--- src/rtl/bin_to_bcd_seq_pkg.sv ---
// Shared types and constants for the sequential binary-to-BCD converter.
package bcd_pkg;

  typedef enum logic [1:0] {
    ST_IDLE  = 2'd0,
    ST_SHIFT = 2'd1,
    ST_DONE  = 2'd2
  } state_e;

  localparam int DIGIT_W = 4;

  // Per-digit correction applied before each shift.
  localparam logic [DIGIT_W-1:0] DIG_THRESH = 4'd5;
  localparam logic [DIGIT_W-1:0] DIG_ADDEND = 4'd3;

  // True when DIGITS decimal digits can hold the largest BIN_W-bit value.
  function automatic bit bcd_fits(int bin_w, int digits);
    longint unsigned max_bin;
    longint unsigned dec_range;
    max_bin   = (64'd1 << bin_w) - 64'd1;
    dec_range = 64'd1;
    for (int i = 0; i < digits; i++) begin
      dec_range = dec_range * 64'd10;
    end
    return dec_range > max_bin;
  endfunction

endpackage

--- src/rtl/bin_to_bcd_seq_if.sv ---
// Valid/ready bus between a producer of binary words and the BCD converter.
interface bin_to_bcd_seq_if
  import bcd_pkg::*;
#(
  parameter int BIN_W  = 8,
  parameter int DIGITS = 3
) ();

  logic                        in_valid;
  logic                        in_ready;
  logic [BIN_W-1:0]            bin_in;
  logic                        out_valid;
  logic                        out_ready;
  logic [DIGIT_W*DIGITS-1:0]   bcd_out;
  logic                        busy;

  // Producer / consumer side.
  modport master (
    output in_valid, bin_in, out_ready,
    input  in_ready, out_valid, bcd_out, busy
  );

  // Converter side.
  modport slave (
    input  in_valid, bin_in, out_ready,
    output in_ready, out_valid, bcd_out, busy
  );

endinterface

--- src/rtl/bin_to_bcd_seq_dabble_digit.sv ---
// Single-digit double-dabble corrector: adds 3 when the digit is 5 or more.
// Wraps modulo 16 for the (unreachable in operation) inputs 10-15.
module dabble_digit
  import bcd_pkg::*;
(
  input  logic [DIGIT_W-1:0] digit_i,
  output logic [DIGIT_W-1:0] digit_o
);

  // Conditional +3 so the following left shift carries correctly into the next digit.
  always_comb begin
    digit_o = digit_i;
    if (digit_i >= DIG_THRESH) begin
      digit_o = digit_i + DIG_ADDEND;
    end
  end

endmodule

--- src/rtl/bin_to_bcd_seq.sv ---
// Sequential binary-to-BCD converter (shift-and-add-3), one bit per clock.
// The finished result lives in its own register so bcd_out keeps the last
// value while the accumulator is reused by the next conversion.
module bin_to_bcd_seq
  import bcd_pkg::*;
#(
  parameter int BIN_W  = 8,
  parameter int DIGITS = 3
) (
  input  logic             clk,
  input  logic             rst,
  bin_to_bcd_seq_if.slave  bus
);

  localparam int BCD_W = DIGIT_W * DIGITS;
  localparam int CAT_W = BCD_W + BIN_W;
  localparam int CNT_W = $clog2(BIN_W + 1);
  localparam logic [CNT_W-1:0] CNT_LAST = CNT_W'(BIN_W);

  if (!bcd_fits(BIN_W, DIGITS)) begin : g_width_check
    $fatal(1, "bin_to_bcd_seq: DIGITS too small for BIN_W");
  end

  state_e              state_q,   state_d;
  logic [BIN_W-1:0]    bin_sh_q,  bin_sh_d;
  logic [BCD_W-1:0]    bcd_acc_q, bcd_acc_d;
  logic [BCD_W-1:0]    res_q,     res_d;
  logic [CNT_W-1:0]    cnt_q,     cnt_d;
  logic [BCD_W-1:0]    bcd_corr;
  logic [CAT_W-1:0]    shifted;

  for (genvar g = 0; g < DIGITS; g++) begin : g_digit
    dabble_digit u_dabble (
      .digit_i (bcd_acc_q[g*DIGIT_W +: DIGIT_W]),
      .digit_o (bcd_corr[g*DIGIT_W +: DIGIT_W])
    );
  end

  assign shifted = {bcd_corr, bin_sh_q} << 1;

  // Next-state and datapath updates for IDLE / SHIFT / DONE.
  always_comb begin
    state_d   = state_q;
    bin_sh_d  = bin_sh_q;
    bcd_acc_d = bcd_acc_q;
    res_d     = res_q;
    cnt_d     = cnt_q;
    case (state_q)
      ST_IDLE: begin
        if (bus.in_valid) begin
          bin_sh_d  = bus.bin_in;
          bcd_acc_d = '0;
          cnt_d     = '0;
          state_d   = ST_SHIFT;
        end
      end
      ST_SHIFT: begin
        bcd_acc_d = shifted[CAT_W-1 -: BCD_W];
        bin_sh_d  = shifted[BIN_W-1:0];
        cnt_d     = cnt_q + CNT_W'(1);
        if (cnt_d == CNT_LAST) begin
          res_d   = shifted[CAT_W-1 -: BCD_W];
          state_d = ST_DONE;
        end
      end
      ST_DONE: begin
        if (bus.out_ready) begin
          state_d = ST_IDLE;
        end
      end
      default: state_d = ST_IDLE;
    endcase
  end

  // State and datapath registers; reset discards any conversion in flight.
  always_ff @(posedge clk) begin
    if (rst) begin
      state_q   <= ST_IDLE;
      bin_sh_q  <= '0;
      bcd_acc_q <= '0;
      res_q     <= '0;
      cnt_q     <= '0;
    end else begin
      state_q   <= state_d;
      bin_sh_q  <= bin_sh_d;
      bcd_acc_q <= bcd_acc_d;
      res_q     <= res_d;
      cnt_q     <= cnt_d;
    end
  end

  assign bus.in_ready  = (state_q == ST_IDLE);
  assign bus.busy      = (state_q == ST_SHIFT);
  assign bus.out_valid = (state_q == ST_DONE);
  assign bus.bcd_out   = res_q;

endmodule

--- src/flat_wrapper.sv ---
// flat-port wrapper written by rule: the top's interface ports become plain ports
module bin_to_bcd_seq_flat import bcd_pkg::*;
#(
  parameter int BIN_W  = 8,
  parameter int DIGITS = 3
)
  (clk, rst, bus_in_valid, bus_bin_in, bus_out_ready, bus_in_ready, bus_out_valid, bus_bcd_out, bus_busy);
  bin_to_bcd_seq_if #(.BIN_W(BIN_W), .DIGITS(DIGITS)) bus_i ();
  input  logic clk;
  input  logic rst;
  input wire logic [$bits(bus_i.in_valid)-1:0] bus_in_valid;
  input wire logic [$bits(bus_i.bin_in)-1:0] bus_bin_in;
  input wire logic [$bits(bus_i.out_ready)-1:0] bus_out_ready;
  output wire logic [$bits(bus_i.in_ready)-1:0] bus_in_ready;
  output wire logic [$bits(bus_i.out_valid)-1:0] bus_out_valid;
  output wire logic [$bits(bus_i.bcd_out)-1:0] bus_bcd_out;
  output wire logic [$bits(bus_i.busy)-1:0] bus_busy;
  assign bus_i.in_valid = bus_in_valid;
  assign bus_i.bin_in = bus_bin_in;
  assign bus_i.out_ready = bus_out_ready;
  assign bus_in_ready = bus_i.in_ready;
  assign bus_out_valid = bus_i.out_valid;
  assign bus_bcd_out = bus_i.bcd_out;
  assign bus_busy = bus_i.busy;
  bin_to_bcd_seq #(.BIN_W(BIN_W), .DIGITS(DIGITS)) u_core (.clk(clk), .rst(rst), .bus(bus_i));
endmodule
--- config.mk ---
export PLATFORM = ihp-sg13g2
export DESIGN_NAME = bin_to_bcd_seq_flat
export DESIGN_NICKNAME = d
export VERILOG_FILES = /design/src/rtl/bin_to_bcd_seq_pkg.sv /design/src/rtl/bin_to_bcd_seq_if.sv /design/src/rtl/bin_to_bcd_seq_dabble_digit.sv /design/src/rtl/bin_to_bcd_seq.sv /design/src/flat_wrapper.sv
export SDC_FILE = /design/constraint.sdc
export NUM_CORES = 1
export LEC_CHECK = 0
export ABC_AREA = 0
export BUFFER_PORTS_ARGS = -buffer_cell sg13g2_buf_4
export CORE_AREA = 18 18 109 112
export DETAILED_ROUTE_END_ITERATION = 7
export DIE_AREA = 0 0 127 130
export PLACE_DENSITY = 0.81
export SKIP_LAST_GASP = 1
export SLEW_MARGIN = 20
export SYNTH_ARGS = -nofsm -noshare
export SYNTH_HDL_FRONTEND = slang
export SYNTH_HIERARCHICAL = 1
export SYNTH_SLANG_ARGS = --single-unit
export TNS_END_PERCENT = 5
--- constraint.sdc ---
create_clock -name clk -period 1.3 [get_ports clk]
set_clock_uncertainty 0.1 [all_clocks]
set_input_delay 0.26 -clock clk [delete_from_list [all_inputs] [get_ports clk]]
set_output_delay 0.26 -clock clk [all_outputs]
set_load 0.1 [all_outputs]
--- ihp-sg13g2_excerpts/config.mk ---
# From ihp-sg13g2/config.mk (excerpt)
# A value set with ?= is a default, which the design's own settings replace.
export DONT_USE_CELLS += \
sg13g2_lgcp_1 \
sg13g2_sighold \
sg13g2_slgcp_1 \
sg13g2_dfrbp_2
export IO_PLACER_V ?= Metal2
export IO_PLACER_H ?= Metal3
export CORE_MARGIN ?= 17.5
export PLACE_DENSITY ?= 0.65
export MIN_ROUTING_LAYER    ?= Metal2
export MAX_ROUTING_LAYER    ?= Metal5
--- ihp-sg13g2_excerpts/tech.lef ---
# From ihp-sg13g2/lef/sg13g2_tech.lef (excerpt)
LAYER Metal2
  TYPE ROUTING ;
  DIRECTION VERTICAL ;
  PITCH 0.48 ;
  WIDTH 0.20 ;
END Metal2
LAYER Metal3
  TYPE ROUTING ;
  DIRECTION HORIZONTAL ;
  PITCH 0.42 ;
  WIDTH 0.20 ;
END Metal3
LAYER Metal4
  TYPE ROUTING ;
  DIRECTION VERTICAL ;
  PITCH 0.48 ;
  WIDTH 0.20 ;
END Metal4
LAYER Metal5
  TYPE ROUTING ;
  DIRECTION HORIZONTAL ;
  PITCH 0.42 ;
  WIDTH 0.20 ;
END Metal5
# From ihp-sg13g2/lef/sg13g2_stdcell.lef (excerpt)
SITE CoreSite
  CLASS CORE ;
  SIZE 0.48 BY 3.78 ;
END CoreSite
--- ihp-sg13g2_excerpts/setRC.tcl ---
# From ihp-sg13g2/setRC.tcl (excerpt)
# kohm/um and pF/um, for estimates until the routed wires are extracted.
set_layer_rc -layer Metal2 -resistance 2.53519E-03 -capacitance 1.69121E-04
set_layer_rc -layer Metal3 -resistance 1.54329E-03 -capacitance 1.82832E-04
set_layer_rc -layer Metal4 -resistance 6.31424E-04 -capacitance 1.66454E-04
set_layer_rc -layer Metal5 -resistance 6.84051E-04 -capacitance 8.57431E-05
set_wire_rc -signal -resistance 2.07259E-03 -capacitance 1.73072E-04
set_wire_rc -clock -resistance 2.48603E-03 -capacitance 1.44812E-04
--- ihp-sg13g2_excerpts/cells.lib ---
/* An excerpt, not the whole library; the values are those that the flow read. It holds, for a
   selection of cell families, the type with the most instances after synthesis of the first run. It
   also covers part of the worst setup path after layout of the first run. Delay tables are given
   for some arcs of that path, cut to the rows and columns near its slews and loads. Other cells,
   attributes and tables are omitted. */
/* ihp-sg13g2/lib/sg13g2_stdcell_typ_1p20V_25C.lib */
library (sg13g2_stdcell_typ_1p20V_25C) {
  delay_model : table_lookup;
  capacitive_load_unit (1,pf);
  leakage_power_unit : "1pW";
  time_unit : "1ns";
  voltage_unit : "1V";
  nom_temperature : 25;
  nom_voltage : 1.2;
  operating_conditions (sg13g2_stdcell_typ_1p20V_25C) {
    process : 1;
    temperature : 25;
    voltage : 1.2;
  }
  lu_table_template (TIMING_DELAY_7x7ds1) {
    variable_1 : input_net_transition;
    variable_2 : total_output_net_capacitance;
  }
  cell (sg13g2_buf_1) {
    area : 7.2576;
    pin (X) {
      direction : "output";
      function : "A";
      timing () {
        related_pin : "A";
        timing_sense : positive_unate;
        timing_type : combinational;
        cell_fall (TIMING_DELAY_7x7ds1) {
          index_1 ("0.0186, 0.0966");
          index_2 ("0.0234, 0.039");
          values ( \
            "0.107891, 0.142774", \
            "0.142136, 0.177085" \
          );
        }
      }
    }
    pin (A) {
      direction : "input";
      capacitance : 0.00226339;
      rise_capacitance : 0.00229273;
      fall_capacitance : 0.00223405;
    }
  }
  cell (sg13g2_buf_4) {
    area : 14.5152;
    pin (X) {
      direction : "output";
      function : "A";
      timing () {
        related_pin : "A";
        timing_sense : positive_unate;
        timing_type : combinational;
        cell_rise (TIMING_DELAY_7x7ds1) {
          index_1 ("0.0186, 0.0966");
          index_2 ("0.001, 0.0936, 0.156");
          values ( \
            "0.0708627, 0.146472, 0.190494", \
            "0.112562, 0.189354, 0.233147" \
          );
        }
      }
    }
    pin (A) {
      direction : "input";
      capacitance : 0.00370215;
      rise_capacitance : 0.0038592;
      fall_capacitance : 0.00354511;
    }
  }
  cell (sg13g2_dfrbpq_1) {
    area : 48.9888;
    cell_leakage_power : 510.516;
    pin (Q) {
      direction : "output";
      function : "IQ";
      timing () {
        related_pin : "CLK";
        timing_sense : non_unate;
        timing_type : rising_edge;
        cell_fall (TIMING_DELAY_7x7ds1) {
          index_1 ("0.0186, 0.0966, 0.174");
          index_2 ("0.001, 0.0234, 0.039");
          values ( \
            "0.154285, 0.209118, 0.243731", \
            "0.191894, 0.246853, 0.281603", \
            "0.217177, 0.272107, 0.306819" \
          );
        }
      }
    }
    pin (CLK) {
      direction : "input";
      capacitance : 0.00276968;
      rise_capacitance : 0.00296935;
      fall_capacitance : 0.00253673;
    }
    pin (D) {
      direction : "input";
      capacitance : 0.00141962;
      rise_capacitance : 0.00140953;
      fall_capacitance : 0.00142972;
    }
    pin (RESET_B) {
      direction : "input";
      capacitance : 0.00508666;
      rise_capacitance : 0.00509659;
      fall_capacitance : 0.00507838;
    }
    ff (IQ,IQN) {
      clear : "RESET_B'";
      clocked_on : "CLK";
      next_state : "D";
    }
  }
  cell (sg13g2_nand2_1) {
    area : 7.2576;
    cell_leakage_power : 81.2456;
    pin (Y) {
      direction : "output";
      function : "!(A*B)";
    }
    pin (A) {
      direction : "input";
      capacitance : 0.00288593;
      rise_capacitance : 0.00292764;
      fall_capacitance : 0.00284422;
    }
    pin (B) {
      direction : "input";
      capacitance : 0.00297812;
      rise_capacitance : 0.00309603;
      fall_capacitance : 0.0028602;
    }
  }
  cell (sg13g2_nor2_1) {
    area : 7.2576;
    pin (Y) {
      direction : "output";
      function : "!(A+B)";
      timing () {
        related_pin : "B";
        timing_sense : negative_unate;
        timing_type : combinational;
        cell_rise (TIMING_DELAY_7x7ds1) {
          index_1 ("0.0186, 0.0966, 0.174");
          index_2 ("0.001, 0.0234");
          values ( \
            "0.0354437, 0.167884", \
            "0.0583183, 0.203188", \
            "0.0706742, 0.236449" \
          );
        }
      }
    }
    pin (A) {
      direction : "input";
      capacitance : 0.00304068;
      rise_capacitance : 0.00301218;
      fall_capacitance : 0.00306918;
    }
    pin (B) {
      direction : "input";
      capacitance : 0.00291906;
      rise_capacitance : 0.00299277;
      fall_capacitance : 0.00284534;
    }
  }
  cell (sg13g2_nor2b_1) {
    area : 9.072;
    cell_leakage_power : 130.258;
    pin (Y) {
      direction : "output";
      function : "!(A+!B_N)";
    }
    pin (A) {
      direction : "input";
      capacitance : 0.00292348;
      rise_capacitance : 0.00299738;
      fall_capacitance : 0.00284958;
    }
    pin (B_N) {
      direction : "input";
      capacitance : 0.00226593;
      rise_capacitance : 0.00229613;
      fall_capacitance : 0.00223574;
    }
  }
  cell (sg13g2_o21ai_1) {
    area : 9.072;
    cell_leakage_power : 126.64;
    pin (Y) {
      direction : "output";
      function : "!((A1+A2)*B1)";
    }
    pin (A1) {
      direction : "input";
      capacitance : 0.00337155;
      rise_capacitance : 0.00346418;
      fall_capacitance : 0.00327892;
    }
    pin (A2) {
      direction : "input";
      capacitance : 0.0033406;
      rise_capacitance : 0.00352754;
      fall_capacitance : 0.00315366;
    }
    pin (B1) {
      direction : "input";
      capacitance : 0.00320963;
      rise_capacitance : 0.00329962;
      fall_capacitance : 0.00311964;
    }
  }
}
# ---- Yosys cells after proc, flatten, opt, wreduce, memory -nomap -nowiden
# Cells that the tools add are included.
dict set report word_totals {
  regBits 38
  in_bits 12
  output_inout_bits 15
  elab_cells 36
}
dict set report classes {
  addsub 4
  n_lt_le_gt_ge 3
  eq_ne 6
  mux 13
  n_reduce_logical 5
}
# op count
set ops {}
lappend ops {{12-bit one-hot mux with 2 select lines} 1}
lappend ops {{8-bit one-hot mux with 2 select lines} 1}
lappend ops {{4-bit by 3-bit greater-or-equal comparator with 1-bit output, second input constant} 3}
lappend ops {{12-bit two-way mux} 1}
lappend ops {{4-bit two-way mux} 3}
lappend ops {{4-bit by 2-bit adder with 4-bit output, second input constant} 2}
lappend ops {{8-bit two-way mux} 1}
lappend ops {{4-bit one-hot mux with 2 select lines} 1}
lappend ops {{2-bit two-way mux} 3}
lappend ops {{2-bit one-hot mux with 3 select lines} 1}
lappend ops {{4-bit by 1-bit adder with 4-bit output, second input constant} 1}
lappend ops {{4-bit equality test, second input constant} 1}
lappend ops {{2-bit != test, second input constant} 2}
lappend ops {{2-bit AND reduction} 2}
lappend ops {{3-bit by 2-bit adder with 3-bit output, second input constant} 1}
lappend ops {{3-bit two-way mux} 1}
lappend ops {{3-bit AND reduction} 1}
lappend ops {{2-bit by 1-bit equality test with 1-bit output, second input constant} 1}
lappend ops {{2-bit equality test, second input constant} 1}
lappend ops {{2-bit zero test} 1}
lappend ops {{2-bit by 1-bit != test with 1-bit output, second input constant} 1}
lappend ops {{2-bit nonzero test} 1}

# ---- Depth between registers and ports, before layout
# Gate-level depths: netlist of the first run.
dict set report logic_depth {
  depth_word 4
  mapped_depth 7
  mapped_depth_nobuf 4
}

# ---- By module
# Netlist of the first run, hierarchy kept.
# mod n_inst cells_each area_each_um2 seq_area_each_um2
set modules_own_cells {}
lappend modules_own_cells {bin_to_bcd_seq 1 204 3545.3 1861.6}
lappend modules_own_cells {dabble_digit 3 13 143.3 0.0}

# ---- Least setup slack after synthesis of the first run
# Ideal clock, no wire load.
dict set report synth_timing {
  path_kind {flip-flop to flip-flop}
  from {register u_core.state_q[1]}
  to {register u_core.state_q[1]}
  setup_time_ns 0.126
  arrival_ns 1.310
  t_required_ns 1.074
  path_slack_ns -0.236
  stages_incl_launch_ff 6
  path_buffers 2
  synth_period_minus_slack_ns 1.536
  cell_sequence {dfrbpq_1 > buf_2 > buf_2 > nor2b_1 > nand2b_1 > a21oi_1}
}
dict set report synth_via {
  elab_chain_cells 3
  elab_cells_between_ends 8
  cone_classes {5 x eq/ne; 1 x mux; 2 x reduce/logical}
}
# element line_no
set synth_rtl {}
lappend synth_rtl {{from (decl)} bin_to_bcd_seq.sv:24} ;# state_e state_q, state_d;
lappend synth_rtl {{from (signal assigned)} bin_to_bcd_seq.sv:84} ;# state_q <= state_d;
lappend synth_rtl {{2-bit equality test *} n/a}
lappend synth_rtl {{named net bus_out_valid} flat_wrapper.sv:15} ;# output wire logic [$bits(bus_i.out_valid)-1:0] bus_out_valid;
lappend synth_rtl {{2-bit != test (no source line)} n/a}
lappend synth_rtl {{3-bit AND reduction (no source line)} n/a}
# Mark *: on every way through the listed nets, which the timed path passes. The rest lies on a longest branch.
# A chain may end at the register's enable or synchronous reset.

# ---- Worst setup path in the final report of the first run
dict set report layout_timing {
  from {register u_core.state_q[0]}
  to {output port bus_in_ready}
}
dict set report layout_via {
  elab_chain_cells 1
}
# element line_no
set layout_rtl {}
lappend layout_rtl {{2-bit zero test} bin_to_bcd_seq.sv:92} ;# assign bus.in_ready = (state_q == ST_IDLE);
lappend layout_rtl {{to (decl)} flat_wrapper.sv:14} ;# output wire logic [$bits(bus_i.in_ready)-1:0] bus_in_ready;
# Every way passes these cells.

# ---- Use of the excerpt's cells after synthesis of the first run
# cell_type count area_um2
set synth_cell_usage {}
lappend synth_cell_usage {dfrbpq_1 38 1861.6}
lappend synth_cell_usage {nor2b_1 33 299.4}
lappend synth_cell_usage {nand2_1 21 152.4}
lappend synth_cell_usage {o21ai_1 18 163.3}
lappend synth_cell_usage {nor2_1 10 72.6}
lappend synth_cell_usage {buf_1 6 43.5}
lappend synth_cell_usage {buf_4 1 14.5}
lappend synth_cell_usage {{other types (26)} 116 1367.9}
lappend synth_cell_usage {total 243 3975.2}

# ---- Cell delays on the worst setup path of the routed design of the first run
# With extracted wires. A load is pins plus wire; the timer also models wire resistance, so a delay can differ from the table's value at that load.
dict set report layout_launch {
  path_kind {flip-flop to output port}
  launch_clk_at_ns 0.2189
}
# cell_type pins edges wire_delay_in_ns input_transition_ns fanout output_load_pF cell_delay_ns
set layout_arcs {}
lappend layout_arcs {dfrbpq_1 {CLK to Q} {rise to fall} 0.0000 0.0402 3 0.0130 0.1939}
lappend layout_arcs {buf_1 {A to X} {fall to fall} 0.0001 0.0480 8 0.0362 0.1491}
lappend layout_arcs {nor2_1 {B to Y} {fall to rise} 0.0006 0.1174 1 0.0077 0.1068}
lappend layout_arcs {buf_4 {A to X} {rise to rise} 0.0001 0.0937 1 0.1022 0.1930}
dict set report layout_capture {
  arrival_ns 0.8639
  t_required_ns 0.9400
  path_slack_ns 0.0761
}

==> impl_metrics.csv, run 1 <==
group,metric,value,unit
worst_setup_path,crit_type,"reg2out",
timing,clock.fmax,817,MHz
placed_design,port_buffers,26,
timing,setup_violations,0,
flow_run,drv_cap,0,
detailed_routing,antenna_left,0,
cts,cts_tree,"built",
power,p_leak,237,nW
timing,rsz0062_at_grt,"true",
placed_design,dpl_worst_slack,0.152,ns
detailed_routing,finalWirelength,6020,um
die,io_pins,27,
cts,cts_sinks,38,
die,die_h,130,um
detailed_routing,first_pass_iters,4,
worst_setup_path,endpoint_kind,"output pin",
timing,timing.final.crit_share,94.1,%
worst_setup_path,worstReg2RegStart,"u_core/cnt_q[1]",
finish,syn_to_final_growth,20.8,%
run_status,outcome,"complete, no violations",
worst_setup_path,critPathTopFamily,"buffers and inverters",
grt,grtUsageTotal,5.43,%
die,core_region_area,8230,um2
timing,period_minus_slack,1.22,ns
grt,grt_pass1_wl,10100,um
detailed_routing,num_vias,1720,
worst_hold_path,hold_path.class,"in2reg",
worst_setup_path,r2r_cells,4,
detailed_routing,drc,0,
worst_setup_path,worst-path-buf-inv,2,
grt,grt_pass1_vias,1773,
die,die_x,127,um
worst_setup_path,critPathMaxFanout,8,
worst_setup_path,arrival,0.86,ns
timing,finalHoldViolCount,0,
worst_setup_path,path_cells,"buf_1 > nor2_1 > buf_4",
finish,regArea,1860,um2
detailed_routing,first_iter_violations,71,
worst_setup_path,crit_path_top_delay_cell,"dfrbpq_1",
cts,cts_root_buf,"buf_4",
grt,antenna_found_initial,0,
timing,drv_fanout,0,
logic_synthesis,synth.avg_cell_area,16.4,um2
die,initial_core_util,48.0,%
power,powerDensity,477,nW/um2
finish,layout.nets,334,
detailed_routing,wl_per_cell,18.7,um
finish,fin_util,58.0,%
logic_synthesis,syn_inst,241,
die,rows,24,
grt,grt-ovfl-total,0,
worst_hold_path,hold_path_depth,3,
die,dieArea,16500,um2
worst_hold_path,min_to,"u_core/bin_sh_q[4]",
worst_setup_path,timing.rr.end,"u_core/bus.bcd_out[9]",
finish,fillers,468,
cts,hold_buffers,0,
worst_setup_path,cp_num_cells,3,
power,vdd_ir_drop_max,3.03,mV
placed_design,dp_hpwl,4730,um
finish,drive_gt1_share,17.1,%
detailed_routing,vias_per_cell,5.34,
logic_synthesis,ys_warn_count,7,
logic_synthesis,syn-cell-area,3950,um2
worst_setup_path,cp_data_required_time,0.94,ns
cts,numCtsBuffers,9,
worst_setup_path,max_stage_delay,0.19,ns
cts,htree_num_levels,3,
worst_setup_path,r2r_setup_slack,0.15,ns
timing,relSlewSlack,92.1,%
cts,worstSkewPairLatency,0.22,ns
timing,fin_tns_setup,0,ns
finish,insertedDiodeCount,0,
finish,multi_input_area,1850,um2
timing,tightest_slew,0.199,ns
worst_setup_path,critPathLaunch,"u_core/state_q[0]",
placed_design,place_congestion,0.473,
timing,fin_ws,0.0761,ns
grt,grt_max_degree,9,
die,well_tap_count,0,
timing,whs,0.115,ns
cts,clockBufferDepth,2,
cts,clk_pin_slew_worst_paths,0.04,ns
worst_setup_path,worstSetupStartpointType,"flop",
timing,final_max_slew_viol_count,0,
worst_hold_path,min_from,"bus_bin_in[4]",
-- cell usage in the layout (no fill, tap or decap), types with 2 or more instances in the layout --
cell,count
nand2b_1,7
nand3b_1,8
buf_2,4
xnor2_1,2
buf_1,19
and3_1,7
a22oi_1,4
o21ai_1,17
mux2_1,14
a21oi_1,17
inv_1,15
a221oi_1,7
nor3_1,2
buf_4,34
nand3_1,2
nand2_1,21
tiehi,38
nor2b_1,32
mux2_2,5
or2_2,3
dfrbpq_1,38
a21o_1,5
nor2_1,10
-- metrics by stage --
stage | std cells | instance area [um2] | power (mW)
final | 322 | 4770 | 2.27
after global routing | 322 | 4770 | 2.36
after CTS | 322 | 4760 | 2.30
after detailed placement | 311 | 4620 | 1.79
after global placement | 311 | 4620 | 1.78
after floorplan | 278 | 4220 | 1.74
-- how the worst max path moves through the flow --
| stage | endpoint | slack, ns |
|---|---|---|
| floorplan | bus_in_ready | -0.18 |
| global placement | u_core/bcd_acc_q[5] | 0.20 |
| detailed placement | u_core/bus.bcd_out[9] | 0.15 |
| CTS | bus_in_ready | 0.04 |
| global route | bus_in_ready | -0.02 |
| finish | bus_in_ready | 0.08 |
-- timing repair --
item,CTS,global route
resized for setup,0,1
hold endpoints to repair,0,0
setup endpoints to repair,0,2
setup buffers,0,0
-- layer usage --
layer | routed length (um) | GRT usage [%] | vias to the layer above
Metal3 | 2650 | 8.71 | 23
Metal1 | - | - | 969
Metal2 | 3250 | 13.5 | 728
Metal5 | 0 | 0 | -
Metal4 | 117 | 0 | 0
-- sequential cells by signal (all words and copies together), names as in the netlist --
register            flops
u_core/bcd_acc_q       12
u_core/cnt_q            4
u_core/state_q          2
u_core/bus.bcd_out     12
u_core/bin_sh_q         8
-- worst reg2reg max path: stages (launching register included) --
cell and delay [ns]:
dfrbpq_1 0.22, nand3_1 0.14, nor3_2 0.14, buf_1 0.21, mux2_2 0.22
-- power by group --
group / switching, mW / internal [mW]
Sequential: 0.0108 / 1.61
Clock: 0.247 / 0.258
Combinational: 0.0918 / 0.0578
Total: 0.350 / 1.92
-- layout make-up --
class | count | share of cell area (%)
clock inverter | 2 | 0.228
timing repair buffer | 49 | 11.7
sequential | 38 | 39.0
inverter | 14 | 1.63
tie | 38 | 5.78
clock buffer | 9 | 2.74
multi-input combinational | 172 | 38.9
(Power assumes the default switching activity.)
==> run 2, diff against run 1 <==
- clock period: 1.3 -> 1.2 ns (I/O delays scaled with it)
==> run 2 against run 1 <==
Compared with the run above:
- global-route usage rose by 0.42 points
- wire length grew 7.8%
- hold slack worse by 0.030 ns
- sequential power up 8%
- non-clock buffer count is the same
- flip-flop and latch count unchanged
- setup slack got worse by 0.033 ns
- core utilization increased by 0.55 points
- largest cell class unchanged
- sequential share of layout area fell by 0.37 points
- largest power group unchanged
- register-to-register slack worse by 0.09 ns
==> impl_metrics.csv, run 2 (synthesis gave the netlist of run 1 again) <==
group,metric,value,unit
worst_setup_path,arrival,0.82,ns
detailed_routing,antenna_left,0,
finish,final_cell_mix,"38 x dfrbpq_1, 38 x tiehi, 32 x buf_4, 32 x nor2b_1, 21 x nand2_1",
grt,grt_max_degree,9,
detailed_routing,wl_metal4,97,um
finish,syn_to_final_growth,21.9,%
flow_run,drv_cap,0,
grt,grtUsageTotal,5.84,%
cts,cts_setup_buffers,0,
timing,relSlewSlack,91.2,%
cts,hold_buffers,0,
worst_setup_path,worstReg2RegStart,"u_core/state_q[0]",
die,core_region_area,8230,um2
detailed_routing,metal3_wirelength,2760,um
cts,cts_sinks,38,
timing,fin_ws,0.0432,ns
placed_design,port_buffers,26,
detailed_routing,first_iter_violations,161,
detailed_routing,num_vias,1788,
worst_hold_path,hold_path.class,"in2reg",
placed_design,dpl_worst_slack,0.0812,ns
grt,grt_pass1_wl,11100,um
detailed_routing,first_pass_iters,4,
timing,tightest_slew,0.220,ns
placed_design,placed_cells,311,
worst_setup_path,critPathCapture,"bus_out_valid",
timing,drv_fanout,0,
finish,fin_area,4820,um2
die,die_h,130,um
grt,grt_pass1_vias,1912,
timing,final_max_slew_viol_count,0,
die,rows,24,
detailed_routing,wl_metal2,3640,um
timing,period_minus_slack,1.16,ns
cts,clk_pin_slew_worst_paths,0.04,ns
worst_setup_path,worstSetupStartpointType,"flop",
die,well_tap_count,0,
detailed_routing,vias_per_cell,5.55,
die,io_pins,27,
power,powerDensity,520,nW/um2
timing,timing.final.crit_share,96.4,%
worst_setup_path,r2r_setup_slack,0.06,ns
timing,clock.fmax,864,MHz
finish,insertedDiodeCount,0,
worst_setup_path,cp_data_required_time,0.86,ns
finish,drive_gt1_share,18.3,%
finish,final_cells,322,
cts,htree_num_levels,3,
timing,finalHoldViolCount,0,
placed_design,dp_hpwl,5060,um
finish,fillers,453,
detailed_routing,finalWirelength,6490,um
worst_setup_path,critPathMaxFanout,8,
die,die_x,127,um
cts,clockBufferDepth,2,
grt,antenna_found_initial,0,
die,initial_core_util,48.0,%
timing,setup_violations,0,
detailed_routing,drc,0,
cts,numCtsBuffers,9,
worst_setup_path,crit_type,"reg2out",
detailed_routing,wl_per_cell,20.2,um
cts,worstSkewPairLatency,0.23,ns
worst_setup_path,endpoint_kind,"output pin",
grt,grt-ovfl-total,0,
power,vdd_ir_drop_max,4.60,mV
timing,whs,0.0851,ns
power,p_leak,237,nW
placed_design,placed_area,4640,um2
timing,rsz0062_at_grt,"true",
cts,cts_root_buf,"buf_4",
worst_setup_path,critPathLaunch,"u_core/state_q[0]",
run_status,outcome,"complete, no violations",
die,dieArea,16500,um2
worst_setup_path,timing.rr.end,"u_core/bus.bcd_out[9]",
placed_design,place_congestion,0.478,
finish,layout.nets,334,
worst_setup_path,r2r_cells,4,
cts,cts_tree,"built",
-- run 2: final cells by class --
type,count,area (um2),area share [%]
tie cells,38,276,5.73
clock buffers,9,131,2.71
repair buffers,49,599,12.4
flip-flops and latches,38,1860,38.6
clock inverters,2,10.9,0.226
multi-input cells,172,1860,38.6
inverters,14,81.6,1.69
-- run 2: what timing repair did --
item,in CTS,in global routing
setup endpoints to repair,3,3
cloned,0,0
gates resized for setup,3,3
-- run 2: stage by stage --
| stage | total power [mW] | utilization (%) | setup TNS (ns) |
|---|---|---|---|
| floorplan | 1.89 | - | -0.00907 |
| global placement | 1.94 | 56.4 | 0 |
| detailed placement | 1.94 | 56.4 | 0 |
| CTS | 2.51 | 58.4 | -0.0115 |
| global route | 2.59 | 58.5 | -0.0631 |
| finish | 2.51 | 58.5 | 0 |
-- run 2: worst min-delay path by stage --
stage / startpoint / to / cells after the start
after detailed placement: u_core/bin_sh_q[7] / u_core/bcd_acc_q[0] / 2
after floorplan: u_core/bin_sh_q[7] / u_core/bcd_acc_q[0] / 2
after CTS: bus_bin_in[5] / u_core/bin_sh_q[5] / 3
final: bus_bin_in[5] / u_core/bin_sh_q[5] / 3
after global placement: u_core/bin_sh_q[7] / u_core/bcd_acc_q[0] / 2
after global routing: bus_bin_in[5] / u_core/bin_sh_q[5] / 3
-- run 2: critical path, cell delays in order (launching register included) --
cell,delay (ns)
dfrbpq_1,0.23
buf_2,0.15
nor2b_2,0.08
buf_8,0.12
-- run 2: power breakdown --
| part | switching (mW) | internal, mW |
|---|---|---|
| clock network | 0.298 | 0.280 |
| registers | 0.0124 | 1.74 |
| logic | 0.102 | 0.0715 |
| total | 0.412 | 2.09 |
-- run 2: per-layer routing --
| metal | vias to the layer above | global-route usage [%] | part of all wire [%] |
|---|---|---|---|
| Metal1 | 971 | - | - |
| Metal2 | 791 | 15.3 | 56 |
| Metal4 | 0 | 0 | 1.5 |
| Metal3 | 26 | 8.76 | 43 |
| Metal5 | - | 0 | 0 |
==> run 3, diff against run 2 <==
- SETUP_SLACK_MARGIN: not set -> 0.05
==> run 3 against run 2 <==
Compared with the run above:
- clock-buffer cell count unchanged
- wire length increased by 9.8%
- sequential share of layout area decreased by 1.2 points
- hold slack improved by 0.0037 ns
- combinational power increased by 12%
- maximum frequency decreased by 0.22%
- power increased by 0.20%
- clock power decreased by 3%
- critical path type unchanged
==> impl_metrics.csv, run 3 (synthesis gave the netlist of run 1 again) <==
group,metric,value,unit
finish,final_common_cell,"tiehi",
detailed_routing,finalWirelength,7130,um
placed_design,dpl_worst_slack,0.0844,ns
cts,cts_tree,"built",
timing,timing.final.crit_share,96.6,%
timing,rsz0062_at_grt,"true",
worst_setup_path,critPathMaxFanout,5,
die,dieArea,16500,um2
finish,regArea,1870,um2
power,powerDensity,505,nW/um2
power,p_comb_share,7.8,%
finish,syn_to_final_growth,25.9,%
worst_setup_path,crit_type,"reg2out",
cts,numCtsBuffers,9,
finish,drive_gt1_share,17.7,%
timing,tightest_slew,0.194,ns
detailed_routing,first_iter_violations,83,
power,clkPwrFrac,22.3,%
die,io_pins,27,
detailed_routing,vias_per_cell,5.61,
die,initial_core_util,48.0,%
detailed_routing,wl_per_cell,21.4,um
detailed_routing,num_vias,1868,
detailed_routing,first_pass_iters,4,
finish,fillers,424,
placed_design,dp_hpwl,5460,um
worst_setup_path,worstSetupStartpointType,"flop",
power,swShare,15.9,%
power,seq_power_share,69.9,%
cts,clockBufferDepth,2,
cts,htree_num_levels,3,
grt,grt_pass1_vias,1815,
cts,cts_root_buf,"buf_4",
finish,layout.nets,345,
grt,grtUsageTotal,6.05,%
grt,grt-ovfl-total,0,
timing,finalHoldViolCount,0,
die,die_h,130,um
worst_setup_path,cp_data_required_time,0.86,ns
cts,clk_pin_slew_worst_paths,0.04,ns
finish,final_cell_mix,"38 x tiehi, 36 x dfrbpq_1, 33 x buf_4, 32 x nor2b_1, 29 x buf_1",
die,well_tap_count,0,
timing,drv_fanout,0,
detailed_routing,drc,0,
timing,fin_tns_setup,0,ns
finish,insertedDiodeCount,0,
timing,relSlewSlack,92.3,%
detailed_routing,antenna_left,0,
finish,fin_area,4980,um2
timing,setup_violations,0,
cts,cts_sinks,38,
finish,multi_input_area,1860,um2
power,vdd_ir_drop_max,6.63,mV
timing,whs,0.0888,ns
cts,hold_buffers,0,
power,p_int,2.11,mW
die,die_x,127,um
placed_design,port_buffers,26,
power,power.switching,0.400,mW
run_status,outcome,"complete, no violations",
grt,grt_max_degree,9,
worst_hold_path,hold_path.class,"in2reg",
timing,final_max_slew_viol_count,0,
timing,clock.fmax,863,MHz
grt,grt_pass1_wl,11200,um
die,core_region_area,8230,um2
timing,period_minus_slack,1.16,ns
worst_setup_path,endpoint_kind,"output pin",
cts,worstSkewPairLatency,0.23,ns
placed_design,place_congestion,0.461,
die,rows,24,
placed_design,placed_area,4680,um2
finish,fin_util,60.4,%
timing,fin_ws,0.0406,ns
worst_setup_path,arrival,0.82,ns
power,p_leak,235,nW
flow_run,drv_cap,0,
grt,antenna_found_initial,0,
==> run 3: worst paths after layout <==
check,slack [ns],depth (start not counted),end,start
worst min-delay path,0.09,3,u_core/bin_sh_q[2],bus_bin_in[2]
worst max-delay path,0.04,4,bus_out_valid,u_core/state_q[0]
worst max register to register,0.07,4,u_core/bus.bcd_out[9],u_core/cnt_q[1]
worst min register to register,0.21,2,u_core/bcd_acc_q[0],u_core/bin_sh_q[7]
==> run 3: timing repair <==
item                       in CTS  in global routing
resized for setup               6                  7
pin swaps                       0                  0
setup buffers                   2                  4
setup endpoints to repair       3                 12
==> run 3: metal layers <==
| metal | up-vias | track usage, % | wire (um) |
|---|---|---|---|
| Metal3 | 66 | 7.99 | 2640 |
| Metal4 | 0 | 0 | 325 |
| Metal2 | 810 | 17.2 | 4170 |
| Metal1 | 992 | - | - |
| Metal5 | - | 0 | 0 |
==> run 3: cell type report <==
class | instances | share of cell area [%]
Sequential cell | 38 | 37.5
Tie cell | 38 | 5.54
Clock buffer | 9 | 2.63
Multi-Input combinational cell | 172 | 37.3
Timing Repair Buffer | 60 | 15.1
Inverter | 14 | 1.64
Clock inverter | 2 | 0.219
==> run 3: through the flow <==
stage	std cells	power, mW
global placement	316	1.94
CTS	329	2.51
global route	333	2.60
detailed placement	316	1.94
finish	333	2.51
floorplan	278	1.89
==> run 3: power by group through the flow <==
stage / clock [mW] / combinational [mW] / sequential [mW]
6_report: 0.560 / 0.195 / 1.76
5_1_grt: 0.627 / 0.212 / 1.76
3_5_place_dp: 0 / 0.167 / 1.78
4_1_cts: 0.583 / 0.175 / 1.76
2_1_floorplan: 0 / 0.114 / 1.77
3_3_place_gp: 0 / 0.163 / 1.77
==> run 3: critical path, cell delays in order (launching register included) <==
cell	delay, ns
dfrbpq_2	0.21
buf_8	0.09
buf_16	0.07
nor2b_2	0.08
buf_8	0.13
